`src/rtl/sat_timer_bank.sv`:
```
// rtl/sat_timer_bank.sv - bank of independent saturating timer channels
// Each channel: idle, one-shot down, auto-reload down or saturating up-count.
module sat_timer_bank #(
  parameter int COUNT_SIZE = 7,
  parameter int CHANNELS   = 4,
  parameter int CH_W       = (CHANNELS > 1) ? $clog2(CHANNELS) : 1
) (
  input  logic                           clk,
  input  logic                           rst,
  input  logic                           clr,
  input  logic                           tick,
  input  logic                           wr_en,
  input  logic [CH_W-1:0]                ch_sel,
  input  logic [COUNT_SIZE-1:0]          wr_val,
  input  logic [COUNT_SIZE-1:0]          wr_max,
  input  logic [1:0]                     wr_mode,
  input  logic [CHANNELS-1:0]            start,
  input  logic [CHANNELS-1:0]            stop,
  output logic [CHANNELS*COUNT_SIZE-1:0] count,
  output logic [CHANNELS-1:0]            busy,
  output logic [CHANNELS-1:0]            done,
  output logic [CHANNELS-1:0]            expire
);

  localparam logic [1:0] MODE_IDLE = 2'b00;
  localparam logic [1:0] MODE_ONE  = 2'b01;
  localparam logic [1:0] MODE_AUTO = 2'b10;
  localparam logic [1:0] MODE_UP   = 2'b11;

  localparam logic [COUNT_SIZE-1:0] ONE  = COUNT_SIZE'(1);
  localparam logic [COUNT_SIZE-1:0] ZERO = '0;

  for (genvar i = 0; i < CHANNELS; i++) begin : g_ch
    logic [COUNT_SIZE-1:0] cnt_q;
    logic [COUNT_SIZE-1:0] rld_q;
    logic [COUNT_SIZE-1:0] max_q;
    logic [1:0]            mode_q;
    logic                  run_q;
    logic                  done_q;
    logic                  exp_q;
    logic                  sel;

    assign sel = wr_en && (ch_sel == CH_W'(i));

    // Priority chain: clr, write, stop, start, then tick on an already-running channel.
    always_ff @(posedge clk or negedge rst) begin
      if (!rst) begin
        cnt_q  <= ZERO;
        rld_q  <= ZERO;
        max_q  <= ZERO;
        mode_q <= MODE_IDLE;
        run_q  <= 1'b0;
        done_q <= 1'b0;
        exp_q  <= 1'b0;
      end else begin
        exp_q <= 1'b0;
        if (clr) begin
          cnt_q  <= ZERO;
          run_q  <= 1'b0;
          done_q <= 1'b0;
        end else if (sel) begin
          rld_q  <= wr_val;
          max_q  <= wr_max;
          mode_q <= wr_mode;
          run_q  <= 1'b0;
          done_q <= 1'b0;
          cnt_q  <= (wr_mode == MODE_UP && wr_val > wr_max) ? wr_max : wr_val;
        end else if (stop[i]) begin
          run_q <= 1'b0;
        end else if (start[i]) begin
          if (mode_q != MODE_IDLE) begin
            run_q  <= 1'b1;
            done_q <= 1'b0;
          end
        end else if (tick && run_q) begin
          case (mode_q)
            MODE_ONE: begin
              if (cnt_q > ONE) begin
                cnt_q <= cnt_q - ONE;
              end else begin
                cnt_q  <= ZERO;
                run_q  <= 1'b0;
                done_q <= 1'b1;
                exp_q  <= 1'b1;
              end
            end
            MODE_AUTO: begin
              if (cnt_q > ONE) begin
                cnt_q <= cnt_q - ONE;
              end else begin
                cnt_q <= rld_q;
                exp_q <= 1'b1;
              end
            end
            MODE_UP: begin
              // cnt_q < max_q guarantees the increment cannot wrap
              if (cnt_q < max_q) begin
                cnt_q <= cnt_q + ONE;
                if (cnt_q + ONE == max_q) begin
                  done_q <= 1'b1;
                  exp_q  <= 1'b1;
                end
              end
            end
            default: ;
          endcase
        end
      end
    end

    assign count[i*COUNT_SIZE +: COUNT_SIZE] = cnt_q;
    assign busy[i]   = run_q;
    assign done[i]   = done_q;
    assign expire[i] = exp_q;
  end

endmodule

```
`config.mk`:
```
export PLATFORM = ihp-sg13g2
export DESIGN_NAME = sat_timer_bank
export DESIGN_NICKNAME = d
export VERILOG_FILES = /design/src/rtl/sat_timer_bank.sv
export SDC_FILE = /design/constraint.sdc
export NUM_CORES = 1
export LEC_CHECK = 0
export BUFFER_PORTS_ARGS = -buffer_cell sg13g2_buf_4
export CORE_AREA = 25 25 216 238
export CTS_CLUSTER_DIAMETER = 200
export CTS_CLUSTER_SIZE = 4
export DETAILED_ROUTE_END_ITERATION = 12
export DIE_AREA = 0 0 241 263
export GPL_ROUTABILITY_DRIVEN = 0
export GPL_TIMING_DRIVEN = 0
export HOLD_SLACK_MARGIN = 0.15
export PLACE_DENSITY = 0.48
export SLEW_MARGIN = 0
export SYNTH_ARGS = -nofsm -noshare
export SYNTH_HDL_FRONTEND = slang
export SYNTH_SLANG_ARGS = --single-unit
```
`constraint.sdc`:
```
create_clock -name clk -period 4.8 [get_ports clk]
set_clock_uncertainty 0.2 [all_clocks]
set_input_delay 0.48 -clock clk [delete_from_list [all_inputs] [get_ports clk]]
set_output_delay 0.48 -clock clk [all_outputs]
set_load 0.05 [all_outputs]
```
After elaboration in Yosys (flattened, before gate mapping)
Index checks and enable logic that the tools add are counted.

word-level totals
  bits in registers = 104
  bits of input ports = 31
  output and inout port bits = 40
  logic and storage cells = 305

operators by class
  $add $sub $neg = 8
  magnitude comparators = 9
  equality and inequality tests = 56
  mux-type cells = 145
  bitwise operators = 1
  reductions and logical operators = 58

operators by type and width
  cell                                                    number
  two-way mux 7 bit                                       33
  two-way mux 1 bit                                       100
  case mux 7 bit (3 select lines)                         4
  inequality test 5 bit (second input constant)           16
  nonzero test 5 bit                                      16
  adder 7 x 1 -> 7 bit (second input constant)            4
  == test 7 bit                                           4
  > comparator 7 x 1 -> 1 bit (second input constant)     4
  less-than comparator 7 bit                              4
  AND reduction 7 bit                                     4
  subtractor 7 x 1 -> 7 bit (second input constant)       4
  inequality test 3 x 2 -> 1 bit (second input constant)  8
  == test 2 bit (second input constant)                   11
  inequality test 5 x 2 -> 1 bit (second input constant)  4
  AND reduction 5 bit                                     4
  inequality test 4 x 2 -> 1 bit (second input constant)  4
  inequality test 4 bit (second input constant)           4
  case mux 1 bit (2 select lines)                         8
  AND reduction 4 bit                                     4
  nonzero test 4 bit                                      4
  nonzero test 3 bit                                      4
  == test 2 x 1 -> 1 bit (second input constant)          5
  logical AND 1 bit                                       9
  AND reduction 2 bit                                     4
  other kinds (5)                                         11

Longest topological paths before layout
Gate-level depths: netlist of run 1.

  word-level depth = 10
  gate-level depth with buffers = 11
  mapped depth without buffers = 8

Worst setup path before layout of run 1
No wires, ideal clock.

  path type = input to register
  start point = input wr_max[4]
  end point = register g_ch[3].cnt_q[0]
  library setup time = 125 ps
  data arrival time = 1535 ps
  required time = 4475 ps
  setup slack = 2941 ps
  stages = 9
  cell sequence = buf_8 nor2b_2 nor4_1 or3_1 a22oi_1 buf_8 mux2_2 a221oi_1 a21oi_1

on the way
  cells in the longest elaborated chain, start to end = 5

RTL lines
  element               line  RTL
  from (decl)           15    input logic [COUNT_SIZE-1:0] wr_max,
  > comparator 7 bit    67    cnt_q <= (wr_mode == MODE_UP && wr_val > wr_max) ? wr_max : wr_val;
  logical AND 1 bit     67
  two-way mux 7 bit     67
  two-way mux 7 bit     61    end else if (sel) begin
  two-way mux 7 bit     57    if (clr) begin
  to (signal assigned)  67
  to (signal assigned)  79    cnt_q <= cnt_q - ONE;
  to (signal assigned)  89    cnt_q <= cnt_q - ONE;
  to (decl)             34    logic [COUNT_SIZE-1:0] cnt_q;

No other way between the ends.
A chain may end at the register's enable or synchronous reset.

Worst setup path after layout of run 1
  start point = input wr_val[2]
  end point = register g_ch[3].cnt_q[0]

on the way
  cells in the longest elaborated chain, start to end = 5

RTL lines
  element             line  RTL
  from (decl)         14    input logic [COUNT_SIZE-1:0] wr_val,
  > comparator 7 bit  67
  logical AND 1 bit   67
  two-way mux 7 bit   67
  two-way mux 7 bit   61
  two-way mux 7 bit   57

No other way between the ends.

==> summary.txt, run 1 <==
Status
  • Status: finished, violations left
  • Violated checks: fanout limit

Critical path
  • CP Capture Type: flip-flop
  • Worst Setup Start Kind: input pin
  • Crit path cell chain: dlygate4sd3_1, buf_8, buf_1, nand2b_1, nand4_1, or3_1, a22oi_1, buf_8, buf_1, mux2_2, a221oi_1, a21oi_1
  • Setup CP Type: in2reg
  • Worst R2R Path Depth: 12
  • Slowest cell on crit path: dlygate4sd3_1
  • CP max stage delay: approximately 0.36 ns
  • Req. time, crit path: 4.77 ns
  • CP Data Arrival Time: between 2 and 3 ns
  • Crit-path max FO: 8

GRT
  • Pin count of the biggest net entering global routing: 17
  • First-pass GRT wire length: approximately 53000 um
  • Total congestion overflow: 0
  • Initial antenna violation count: 0
  • Gr usage total: under 10%
  • Vias in the first global route: 7444

Finish
  • FILL cells: 2515
  • Area growth, synth to finish: 21.0%
  • Layout Nets: 1163
  • Final core occ: 42.1%
  • ANT cells: 0
  • Share of cells above drive strength 1: a little over an eighth

Power
  • Pwr dens: 218 mW/mm2
  • P_leak: 1530 nW
  • Max VDD drop: between 0.002 and 0.0025 V

Clock network
  • CTS clk-pin slew, worst paths: roughly 0.03 ns
  • CTS H-Tree Depth: 4
  • CTS tree: built
  • CTS resizes: 0
  • Deepest clock path buffer count: 2
  • Root buffer selected by CTS: buf_8
  • CTS Hold Bufs: between 50 and 60
  • Clock Sinks: 104
  • Postcts setup bufs: 0
  • Worst skew pair latency: roughly 0.30 ns
  • CTS Buf Count: 17

Logic synthesis
  • Netlist Area Pre-Place: 0.0138 mm2
  • Leading post-synthesis cells by cell area: dfrbpq_1 (37%), mux2_1 (7.6%), a21oi_1 (5.5%), o21ai_1 (5.1%), nand2_1 (4.4%)
  • Area leader, netlist: dfrbpq_1
  • Avg Cell Area, Syn: roughly 15 um2
  • Yosys reg bits: 104
  • Yosys warnings: 1
  • Ys flop type: dfrbpq_1
  • Post-synth top cells: dfrbpq_1 (104), nand2_1 (84), a21oi_1 (83)
  • Syn_nets: approximately 980
  • Post-Synthesis Cells: approximately 940
  • Most frequent cell after synthesis: dfrbpq_1
  • Sequential-to-total area share from yosys stat: between 30% and 40%
  • Top-area cell type share of the netlist area: ~37%
  • Distinct cells, synth: 36

Place
  • Port Buffer Count: 55
  • DPL Wire Length: about 27000 um

STA
  • RSZ-0062 raised after global routing: false
  • Max-slew violation count: 0
  • Fin. Hold Viols: 0
  • Worst rel slew slack: 85.7%
  • Endpoints failing setup: 0
  • F_max: 0.378 GHz
  • Period utilization: between 50% and 60%
  • Fin crit period: 2.64 ns
  • Setup_tns: 0 ns
  • Hold slack: between 0.15 and 0.2 ns
  • Pin slew with the least headroom to its limit: approximately 0.36 ns
  • Max-fanout violation count: 1

Route
  • Wire length per cell: about 31 um
  • Via/cell ratio: ~6.3
  • Final wirelength: between 30000 and 40000 um
  • Routed vias: 7221
  • First drt pass iteration count: 5
  • Drt drc: 0
  • ANT nets after route: 0
  • Initial DRC count: around 430

Die
  • Rows: 55
  • Die Width: approximately 240 um
  • Die Ht: 263 um
  • I/O pins: 71
  • Core box area: 0.0396 mm2
  • N_taps: 0
  • Die area: 0.0634 mm2
  • Initial Util: between 30% and 40%

Hold path
  • Hold depth: 2
  • Worst Hold Class: reg2reg

Run
  • MaxCap Viol Count: 0
## placed cells by master (no fill, tap or decap), drive strengths merged, types with 5 or more instances in the layout
cell type	instances
buf	242
dfrbpq	104
nand2	86
a21oi	84
o21ai	78
mux2	67
nor2	65
inv	55
dlygate4sd3	52
nand3	38
nand2b	35
a22oi	30
nor2b	29
nor3	25
and2	20
nor4	19
a221oi	17
xnor2	16
xor2	15
or2	15
a21o	10
nand3b	8
and3	8
or3	8
and4	5
nand4	5
## per-layer routing
layer,global-route usage [%],part of all wire (%),vias up,routed length (um)
Metal2,18.4,53,3373,18600
Metal1,-,-,3704,-
Metal5,0.0382,0.13,-,47
Metal3,11.9,45,140,15800
Metal4,0.0205,2.6,4,925
## cells by family (layout without fill, tap and decap cells)
logic type                Yosys count  count (layout)  share of synthesized area (%)
and+or+nand+nor                   368             368                           23.8
AOI/OAI and AO/OA                 219             219                           15.8
buffers and inverters             155             349                           11.2
DFF                               104             104                           37.0
muxes                              67              67                           8.95
xor gates and xnor gates           31              31                           3.27
## where the power goes
group          internal [mW]  switching, mW  total, mW
combinational          0.624          0.730       1.35
sequential              1.40         0.0772       1.48
clock                  0.505          0.284      0.790
## critical path: cells and delay by family
| kind | cells | cell delay [ns] |
|---|---|---|
| AND/OR/NAND/NOR | 3 | 0.41 |
| multiplexers | 1 | 0.29 |
| buffers and inverters | 5 | 0.97 |
| AO/OA/AOI/OAI | 3 | 0.45 |
## metrics by stage
| step | cell area, um2 | power, mW | cells | setup slack [ns] |
|---|---|---|---|---|
| detailed placement | 15000 | 2.76 | 1061 | 2.18 |
| floorplan | 13800 | 2.39 | 944 | 2.94 |
| global placement | 14600 | 2.72 | 999 | 2.65 |
| CTS | 16600 | 3.64 | 1137 | 2.37 |
| global route | 16700 | 3.82 | 1138 | 2.06 |
| finish | 16700 | 3.63 | 1138 | 2.16 |
## sequential cells by signal (all words and copies together), names as in the netlist
name         cells
g_ch.cnt_q      28
g_ch.done_q      4
g_ch.exp_q       4
g_ch.max_q      28
g_ch.mode_q      8
g_ch.rld_q      28
g_ch.run_q       4
## cell type report
type                            instances  area, um2  share of cell area [%]
Clock inverter                          8       43.5                   0.261
Buffer                                108       1290                    7.75
Inverter                               47        256                    1.54
Multi-Input combinational cell        685       7130                    42.8
Sequential cell                       104       5090                    30.6
Clock buffer                           17        749                    4.50
Timing Repair Buffer                  169       2100                    12.6
## worst paths after layout
path                                         startpoint                      endpoint  slack, ns
hold reg to reg            g_ch[0].max_q[4]$_DFFE_PN0P_  g_ch[0].max_q[4]$_DFFE_PN0P_       0.15
hold / removal             g_ch[0].max_q[4]$_DFFE_PN0P_  g_ch[0].max_q[4]$_DFFE_PN0P_       0.15
setup reg to reg           g_ch[3].cnt_q[2]$_DFFE_PN0P_    g_ch[3].done_q$_DFFE_PN0P_       2.55
min in group asynchronous                           rst  g_ch[0].cnt_q[6]$_DFFE_PN0P_       0.40
setup / recovery                              wr_val[2]  g_ch[3].cnt_q[0]$_DFFE_PN0P_       2.16
max in group asynchronous                           rst  g_ch[3].cnt_q[4]$_DFFE_PN0P_       3.27
(Power assumes the default switching activity.)
==> run 2, diff against run 1 <==
==> constraint.sdc (replaced) <==
create_clock -name clk -period 2.6 [get_ports clk]
set_clock_uncertainty 0.2 [all_clocks]
set_input_delay 0.26 -clock clk [delete_from_list [all_inputs] [get_ports clk]]
set_output_delay 0.26 -clock clk [all_outputs]
set_load 0.05 [all_outputs]
==> run 2 against run 1 <==
  * The flow still finishes with violations (fanout limit)
  * Critical path depth grew 1
  * Largest cell class unchanged
  * Sequential share of layout area shrank 0.53 points
  * Core utilization grew 0.74 points
  * Flip-flop and latch count is the same
  * Hold slack is essentially flat
  * Combinational power grew 86%
  * Largest power group unchanged
==> summary.txt, run 2 (synthesized netlist as in run 1, its figures left out) <==
Route
  • First drt pass iteration count: 4 (-1)
  • Initial DRC count: 404 (-4.9%)
  • Via/cell ratio: 6.26 (-1.4%)
  • Routed vias: 7236 (+0.21%)
  • Wire length per cell: 30.6 um (-1.5%)
  • Final wirelength: 35400 um (about the same)
  • ANT nets after route: 0 (unchanged)
  • Drt drc: 0 (unchanged)

Finish
  • Final std cells w/o fill: 1156 (+1.6%)
  • Final core occ: 42.8% (+0.74 points)
  • ANT cells: 0 (unchanged)
  • Commonest non-fill, non-tap cells in the layout: buf_1 (107), dfrbpq_1 (104), nand2_1 (84)
  • Share of cells above drive strength 1: 13.2% (-0.21 points)
  • Commonest non-fill, non-tap cell in the layout: buf_1
  • Largest registers: g_ch.cnt_q x28, g_ch.max_q x28, g_ch.rld_q x28
  • FILL cells: 2500 (-0.60%)
  • Layout Nets: 1181 (+1.5%)
  • Area growth, synth to finish: 23.1%
  • Fin area: 0.0170 mm2 (+1.8%)

Place
  • Placed cell areas: 0.0150 mm2 (unchanged)
  • DPL Wire Length: 27200 um (unchanged)
  • # placed instances: 1061 (unchanged)
  • Port Buffer Count: 55 (unchanged)
  • Placement Setup Slack: 0.197 ns (-1.98 ns)

Critical path
  • Crit-path max FO: 8 (unchanged)
  • Req. time, crit path: 2.57 ns (-2.20 ns)
  • R2R setup slack: 0.29 ns (-2.26 ns)
  • CP Capture Type: flip-flop
  • RR Endpoint: g_ch[0].done_q$_DFFE_PN0P_
  • Reg2Reg Launch Point: g_ch[0].cnt_q[1]$_DFFE_PN0P_
  • CP Data Arrival Time: 2.41 ns (-0.20 ns)
  • Crit path from: wr_max[5]
  • Slowest cell on crit path: dlygate4sd3_1
  • Worst Setup Start Kind: input pin
  • CP max stage delay: 0.35 ns (about the same)
  • Crit path cell chain: dlygate4sd3_1, buf_4, buf_4, buf_1, nand2b_1, nand4_1, a21oi_1, a22oi_1, buf_8, buf_1, mux2_2, a221oi_1, a21oi_1
  • Worst R2R Path Depth: 11 (-1)
  • Setup CP Type: in2reg

Power
  • Max VDD drop: 0.00412 V (+66%)
  • Pwr dens: 396 mW/mm2 (+82%)
  • Pwr Total: 6.71 mW (+85%)
  • P_leak: 1520 nW (-0.90%)

Run
  • MaxCap Viol Count: 0 (unchanged)

STA
  • Setup_tns: 0 ns (unchanged)
  • Max-fanout violation count: 1 (unchanged)
  • RSZ-0062 raised after global routing: false
  • Fin crit period: roughly 2.4 ns
  • Period utilization: a little over nine tenths
  • Pin slew with the least headroom to its limit: 0.384 ns (+0.0241 ns)
  • Final setup margin: 0.157 ns (-2.00 ns)
  • Hold slack: 0.154 ns (-0.000215 ns)
  • Endpoints failing setup: 0 (unchanged)
  • Max-slew violation count: 0 (unchanged)
  • F_max: 0.409 GHz
  • Fin. Hold Viols: 0 (unchanged)
  • Worst rel slew slack: 84.7% (-0.96 points)

Hold path
  • Hold depth: 2 (unchanged)
  • Worst Hold Class: reg2reg
  • Min-delay src: g_ch[0].max_q[4]$_DFFE_PN0P_
  • WHS Endpoint: g_ch[0].max_q[4]$_DFFE_PN0P_

GRT
  • Initial antenna violation count: 0 (unchanged)
  • Gr usage total: 7.45% (+0.014 points)
  • First-pass GRT wire length: 53500 um (+0.51%)
  • Pin count of the biggest net entering global routing: 17 (unchanged)
  • Vias in the first global route: 7518 (+0.99%)
  • Total congestion overflow: 0 (unchanged)

Clock network
  • CTS H-Tree Depth: 4 (unchanged)
  • CTS Buf Count: 17 (unchanged)
  • Worst skew pair latency: 0.30 ns (about the same)
  • Clock Sinks: 104 (unchanged)
  • CTS clk-pin slew, worst paths: 0.03 ns (about the same)
  • Root buffer selected by CTS: buf_8
  • Deepest clock path buffer count: 2 (unchanged)
  • CTS tree: built

Die
  • Initial Util: 34.8% (unchanged)
  • Rows: 55 (unchanged)
  • Core box area: 0.0396 mm2 (unchanged)
  • Die area: 0.0634 mm2 (unchanged)
  • I/O pins: 71 (unchanged)
  • N_taps: 0 (unchanged)
  • Die Width: 241 um (unchanged)
  • Die Ht: 263 um (unchanged)

Status
  • Violated checks: fanout limit
  • Status: finished, violations left
run 2: layout make-up:
type,instances,area [um2],share of cell area (%)
Clock inverter,8,43.5,0.257
Timing Repair Buffer,187,2390,14.1
Sequential cell,104,5090,30.0
Clock buffer,17,749,4.42
Multi-Input combinational cell,685,7130,42.0
Buffer,108,1290,7.62
Inverter,47,256,1.51
run 2: how the worst max path moves through the flow:
stage                                    to  slack [ns]
2_1_floorplan    g_ch[2].done_q$_DFFE_PN0P_        0.90
3_3_place_gp   g_ch[1].cnt_q[5]$_DFFE_PN0P_        0.67
3_5_place_dp   g_ch[3].cnt_q[0]$_DFFE_PN0P_        0.20
4_1_cts        g_ch[3].cnt_q[0]$_DFFE_PN0P_        0.16
5_1_grt        g_ch[3].cnt_q[0]$_DFFE_PN0P_        0.05
6_report       g_ch[3].cnt_q[0]$_DFFE_PN0P_        0.16
run 2: critical path: cells and delay by family:
family / cells / cell delay [ns]
muxes: 1 / 0.25
and+or+nand+nor: 2 / 0.24
AOI/OAI and AO/OA: 4 / 0.52
buffers and inverters: 6 / 1.12
run 2: power breakdown:
group	internal, mW	total [mW]	switching [mW]
sequential	2.59	2.74	0.144
clock	0.932	1.46	0.525
combinational	1.16	2.51	1.35
run 2: per-layer routing:
| metal | wire (um) | up-vias | global-route usage (%) |
|---|---|---|---|
| Metal1 | - | 3739 | - |
| Metal2 | 18900 | 3371 | 18.5 |
| Metal3 | 15700 | 120 | 11.9 |
| Metal4 | 699 | 6 | 0.0205 |
| Metal5 | 58 | - | 0.0382 |
run 2: what timing repair did:
action                    CTS  global route
hold endpoints to repair   76             0
hold buffers               70             0
setup buffers               0             0
resized for setup           0             0
==> run 3, diff against run 2 <==
--- a/config.mk
+++ b/config.mk
@@ -5,12 +5,13 @@
 export SDC_FILE = /design/constraint.sdc
 export NUM_CORES = 1
 export LEC_CHECK = 0
+export ABC_AREA = 1
 export BUFFER_PORTS_ARGS = -buffer_cell sg13g2_buf_4
-export CORE_AREA = 25 25 216 238
+export CORE_AREA = 25 25 212 234
 export CTS_CLUSTER_DIAMETER = 200
 export CTS_CLUSTER_SIZE = 4
 export DETAILED_ROUTE_END_ITERATION = 12
-export DIE_AREA = 0 0 241 263
+export DIE_AREA = 0 0 237 259
 export GPL_ROUTABILITY_DRIVEN = 0
 export GPL_TIMING_DRIVEN = 0
 export HOLD_SLACK_MARGIN = 0.15
==> run 3 against run 2 <==
  * The flow still finishes with violations (fanout limit)
  * Clock power about the same
  * Global-route usage up 0.25 points
  * Register-to-register slack gained 0.10 ns
  * Design area decreased by 0.79%
  * Maximum frequency is 10% higher
  * Combinational power up 22%
  * Critical path type unchanged
==> summary.txt, run 3 <==
Status
  • Status: finished, violations left
  • Violated checks: fanout limit

Finish
  • Commonest non-fill, non-tap cells in the layout: nand2_1 (332), inv_1 (110), o21ai_1 (107)
  • Commonest non-fill, non-tap cell in the layout: nand2_1
  • ANT cells: 0 (unchanged)
  • Largest registers: g_ch.cnt_q x28, g_ch.max_q x28, g_ch.rld_q x28
  • Share of cells above drive strength 1: 11.9% (-1.3 points)
  • Layout Nets: 1340 (+13%)
  • Area growth, synth to finish: 26.7%

Critical path
  • Reg2Reg Launch Point: g_ch[2].mode_q[1]$_DFFE_PN0P_
  • Crit-path max FO: 4 (-4)
  • Setup CP Type: in2reg
  • RR Endpoint: g_ch[2].exp_q$_DFF_PN0_
  • Crit path cell chain: dlygate4sd3_1, buf_4, nor3_1, dlygate4sd3_1, nand2_1, dlygate4sd3_1, nor3_1, dlygate4sd3_1
  • Worst R2R Path Depth: 8 (-3)
  • R2R setup slack: 0.39 ns (+0.10 ns)
  • Worst Setup Start Kind: input pin
  • CP Data Arrival Time: 2.21 ns (-0.20 ns)
  • Req. time, crit path: 2.59 ns (+0.02 ns)
  • Most used cell, CP: dlygate4sd3_1
  • CP Capture Type: flip-flop
  • CP max stage delay: 0.41 ns (+0.06 ns)
  • Slowest cell on crit path: dlygate4sd3_1

Clock network
  • CTS tree: built
  • Root buffer selected by CTS: buf_8
  • CTS clk-pin slew, worst paths: 0.03 ns (about the same)
  • Worst skew pair latency: 0.31 ns (about the same)
  • Clock Sinks: 104 (unchanged)
  • CTS H-Tree Depth: 4 (unchanged)
  • Postcts setup bufs: 0 (unchanged)
  • CTS Buf Count: 17 (unchanged)
  • Deepest clock path buffer count: 2 (unchanged)

Hold path
  • Worst Hold Class: reg2reg
  • Hold depth: 2 (unchanged)
  • WHS Endpoint: g_ch[1].max_q[6]$_DFFE_PN0P_
  • Min-delay src: g_ch[1].max_q[6]$_DFFE_PN0P_

Power
  • Logic pwr share: 41.7% (+4.2 points)
  • Max VDD drop: 0.0120 V (+190%)
  • Flop pwr share: 38.5% (-2.3 points)
  • Clock Power Share: 19.8% (-1.9 points)
  • Switching Fraction: 33.9% (+3.8 points)
  • Internal Power: 4.84 mW (+3.3%)
  • Pwr dens: 436 mW/mm2 (+10%)
  • Sw Pwr: 2.48 mW (+23%)
  • Pwr Total: 7.33 mW (+9.3%)
  • P_leak: 1410 nW (-7.1%)

Die
  • Die Width: 237 um (-1.7%)
  • Die Ht: 259 um (-1.5%)
  • Initial Util: 34.9% (+0.18 points)
  • Die area: 0.0614 mm2 (-3.2%)
  • N_taps: 0 (unchanged)
  • Rows: 54 (-1.8%)
  • Core box area: 0.0380 mm2 (-4.0%)
  • I/O pins: 71 (unchanged)

Route
  • ANT nets after route: 0 (unchanged)
  • Final wirelength: 34700 um (-1.8%)
  • Drt drc: 0 (unchanged)
  • Wire length per cell: 26.4 um (-14%)
  • Routed vias: 7543 (+4.2%)
  • Initial DRC count: 378 (-6.4%)
  • First drt pass iteration count: 4 (unchanged)
  • Via/cell ratio: 5.74 (-8.4%)

Logic synthesis
  • Syn_nets: 1124 (+15%)
  • Yosys reg bits: 104 (unchanged)
  • Sequential-to-total area share from yosys stat: 38.4% (+1.4 points)
  • Most frequent cell after synthesis: nand2_1
  • Avg Cell Area, Syn: 12.2 um2 (-17%)
  • Leading post-synthesis cells by cell area: dfrbpq_1 (38%), nand2_1 (18%), o21ai_1 (7.3%), nand3_1 (5.9%), nor2_1 (4.5%)
  • Post-synth top cells: nand2_1 (332), o21ai_1 (107), dfrbpq_1 (104)
  • Top-area cell type share of the netlist area: 38.4% (+1.4 points)
  • Area leader, netlist: dfrbpq_1
  • Ys flop type: dfrbpq_1
  • Distinct cells, synth: 31 (-14%)
  • Netlist Area Pre-Place: 0.0133 mm2 (-3.6%)
  • Post-Synthesis Cells: 1093 (+16%)
  • Yosys warnings: 1 (unchanged)

Place
  • DPL Wire Length: 26900 um (-1.2%)
  • Port Buffer Count: 69 (+25%)

GRT
  • Initial antenna violation count: 0 (unchanged)
  • First-pass GRT wire length: 53100 um (-0.71%)
  • Vias in the first global route: 7904 (+5.1%)
  • Gr usage total: 7.69% (+0.25 points)
  • Total congestion overflow: 0 (unchanged)
  • Pin count of the biggest net entering global routing: 17 (unchanged)

STA
  • Endpoints failing setup: 0 (unchanged)
  • F_max: 0.451 GHz (+10%)
  • Max-slew violation count: 0 (unchanged)
  • Setup_tns: 0 ns (unchanged)
  • Period utilization: 85.2% (-8.7 points)
  • Fin crit period: 2.22 ns (-0.227 ns)
  • RSZ-0062 raised after global routing: false
  • Fin. Hold Viols: 0 (unchanged)
  • Pin slew with the least headroom to its limit: 0.351 ns (-0.0323 ns)
  • Max-fanout violation count: 1 (unchanged)
  • Worst rel slew slack: 86.0% (+1.3 points)

Run
  • MaxCap Viol Count: 0 (unchanged)
-- run 3: cell types whose count changed after synthesis, sizes merged, moves of 27 or more --
| cell | change |
|---|---|
| a21oi | -27 |
| buf | -42 |
| inv | +71 |
| mux2 | -65 |
| nand2 | +260 |
| nand3 | +48 |
| o21ai | +29 |
-- run 3: per-layer routing --
metal / up-vias / track usage (%) / wire length (um) / part of all wire (%)
Metal5: - / 0 / 0 / 0
Metal1: 4021 / - / - / -
Metal3: 92 / 12.5 / 15600 / 45
Metal2: 3430 / 18.7 / 18500 / 53
Metal4: 0 / 0.186 / 693 / 2.0
-- run 3: worst max-delay path, delay by kind of cell --
family                 cells  cell delay (ns)
buffers and inverters      5             1.64
and+or+nand+nor            3             0.29
-- run 3: how the worst max path moves through the flow --
stage | endpoint | startpoint | cells past startpoint
global placement | g_ch[1].cnt_q[6]$_DFFE_PN0P_ | wr_val[3] | 11
global route | g_ch[2].exp_q$_DFF_PN0_ | g_ch[2].mode_q[1]$_DFFE_PN0P_ | 8
floorplan | g_ch[3].done_q$_DFFE_PN0P_ | g_ch[3].cnt_q[0]$_DFFE_PN0P_ | 12
finish | g_ch[2].exp_q$_DFF_PN0_ | start[2] | 8
detailed placement | g_ch[1].cnt_q[6]$_DFFE_PN0P_ | wr_val[3] | 11
CTS | g_ch[1].done_q$_DFFE_PN0P_ | clr | 10
-- run 3: logic make-up after synthesis --
| kind of cell | after synthesis | share of synthesized area (%) |
|---|---|---|
| simple gates | 590 | 35.4 |
| compound gates | 188 | 13.2 |
| buf+inv | 184 | 9.96 |
| flops | 104 | 38.4 |
| xor+xnor | 25 | 2.73 |
| mux | 2 | 0.273 |
-- run 3: timing repair --
action                                  in CTS  in global routing
hold endpoints to repair                    78                  0
hold buffers                                90                  0
endpoints found under the setup margin       0                  0
resized for setup                            0                  0
-- run 3: final cells by class --
class	instances	area (um2)
inverters	118	675
clock buffers	17	749
flip-flops and latches	104	5090
plain buffers	66	648
clock inverters	8	43.5
repair buffers	197	2750
fillers	2451	21200
multi-input cells	805	6860
-- run 3: power groups by stage --
stage | sequential (mW) | clock (mW) | combinational, mW
6_report | 2.82 | 1.45 | 3.06
3_3_place_gp | 2.85 | 0 | 2.85
3_5_place_dp | 2.85 | 0 | 2.86
2_1_floorplan | 3.07 | 0 | 1.82
5_1_grt | 2.86 | 1.54 | 3.41
4_1_cts | 2.82 | 1.47 | 3.08
-- run 3: stage by stage --
step | hold slack (ns) | worst slack (ns) | instances | instance area, um2 | utilization [%]
floorplan | 0.0634 | 0.989 | 1093 | 13300 | -
global placement | 0.0752 | 0.651 | 1162 | 14300 | 37.6
detailed placement | 0.0787 | 0.659 | 1200 | 14600 | 38.3
CTS | 0.154 | 0.395 | 1315 | 16800 | 44.2
global route | 0.179 | 0.271 | 1315 | 16800 | 44.2
finish | 0.153 | 0.385 | 1315 | 16800 | 44.2
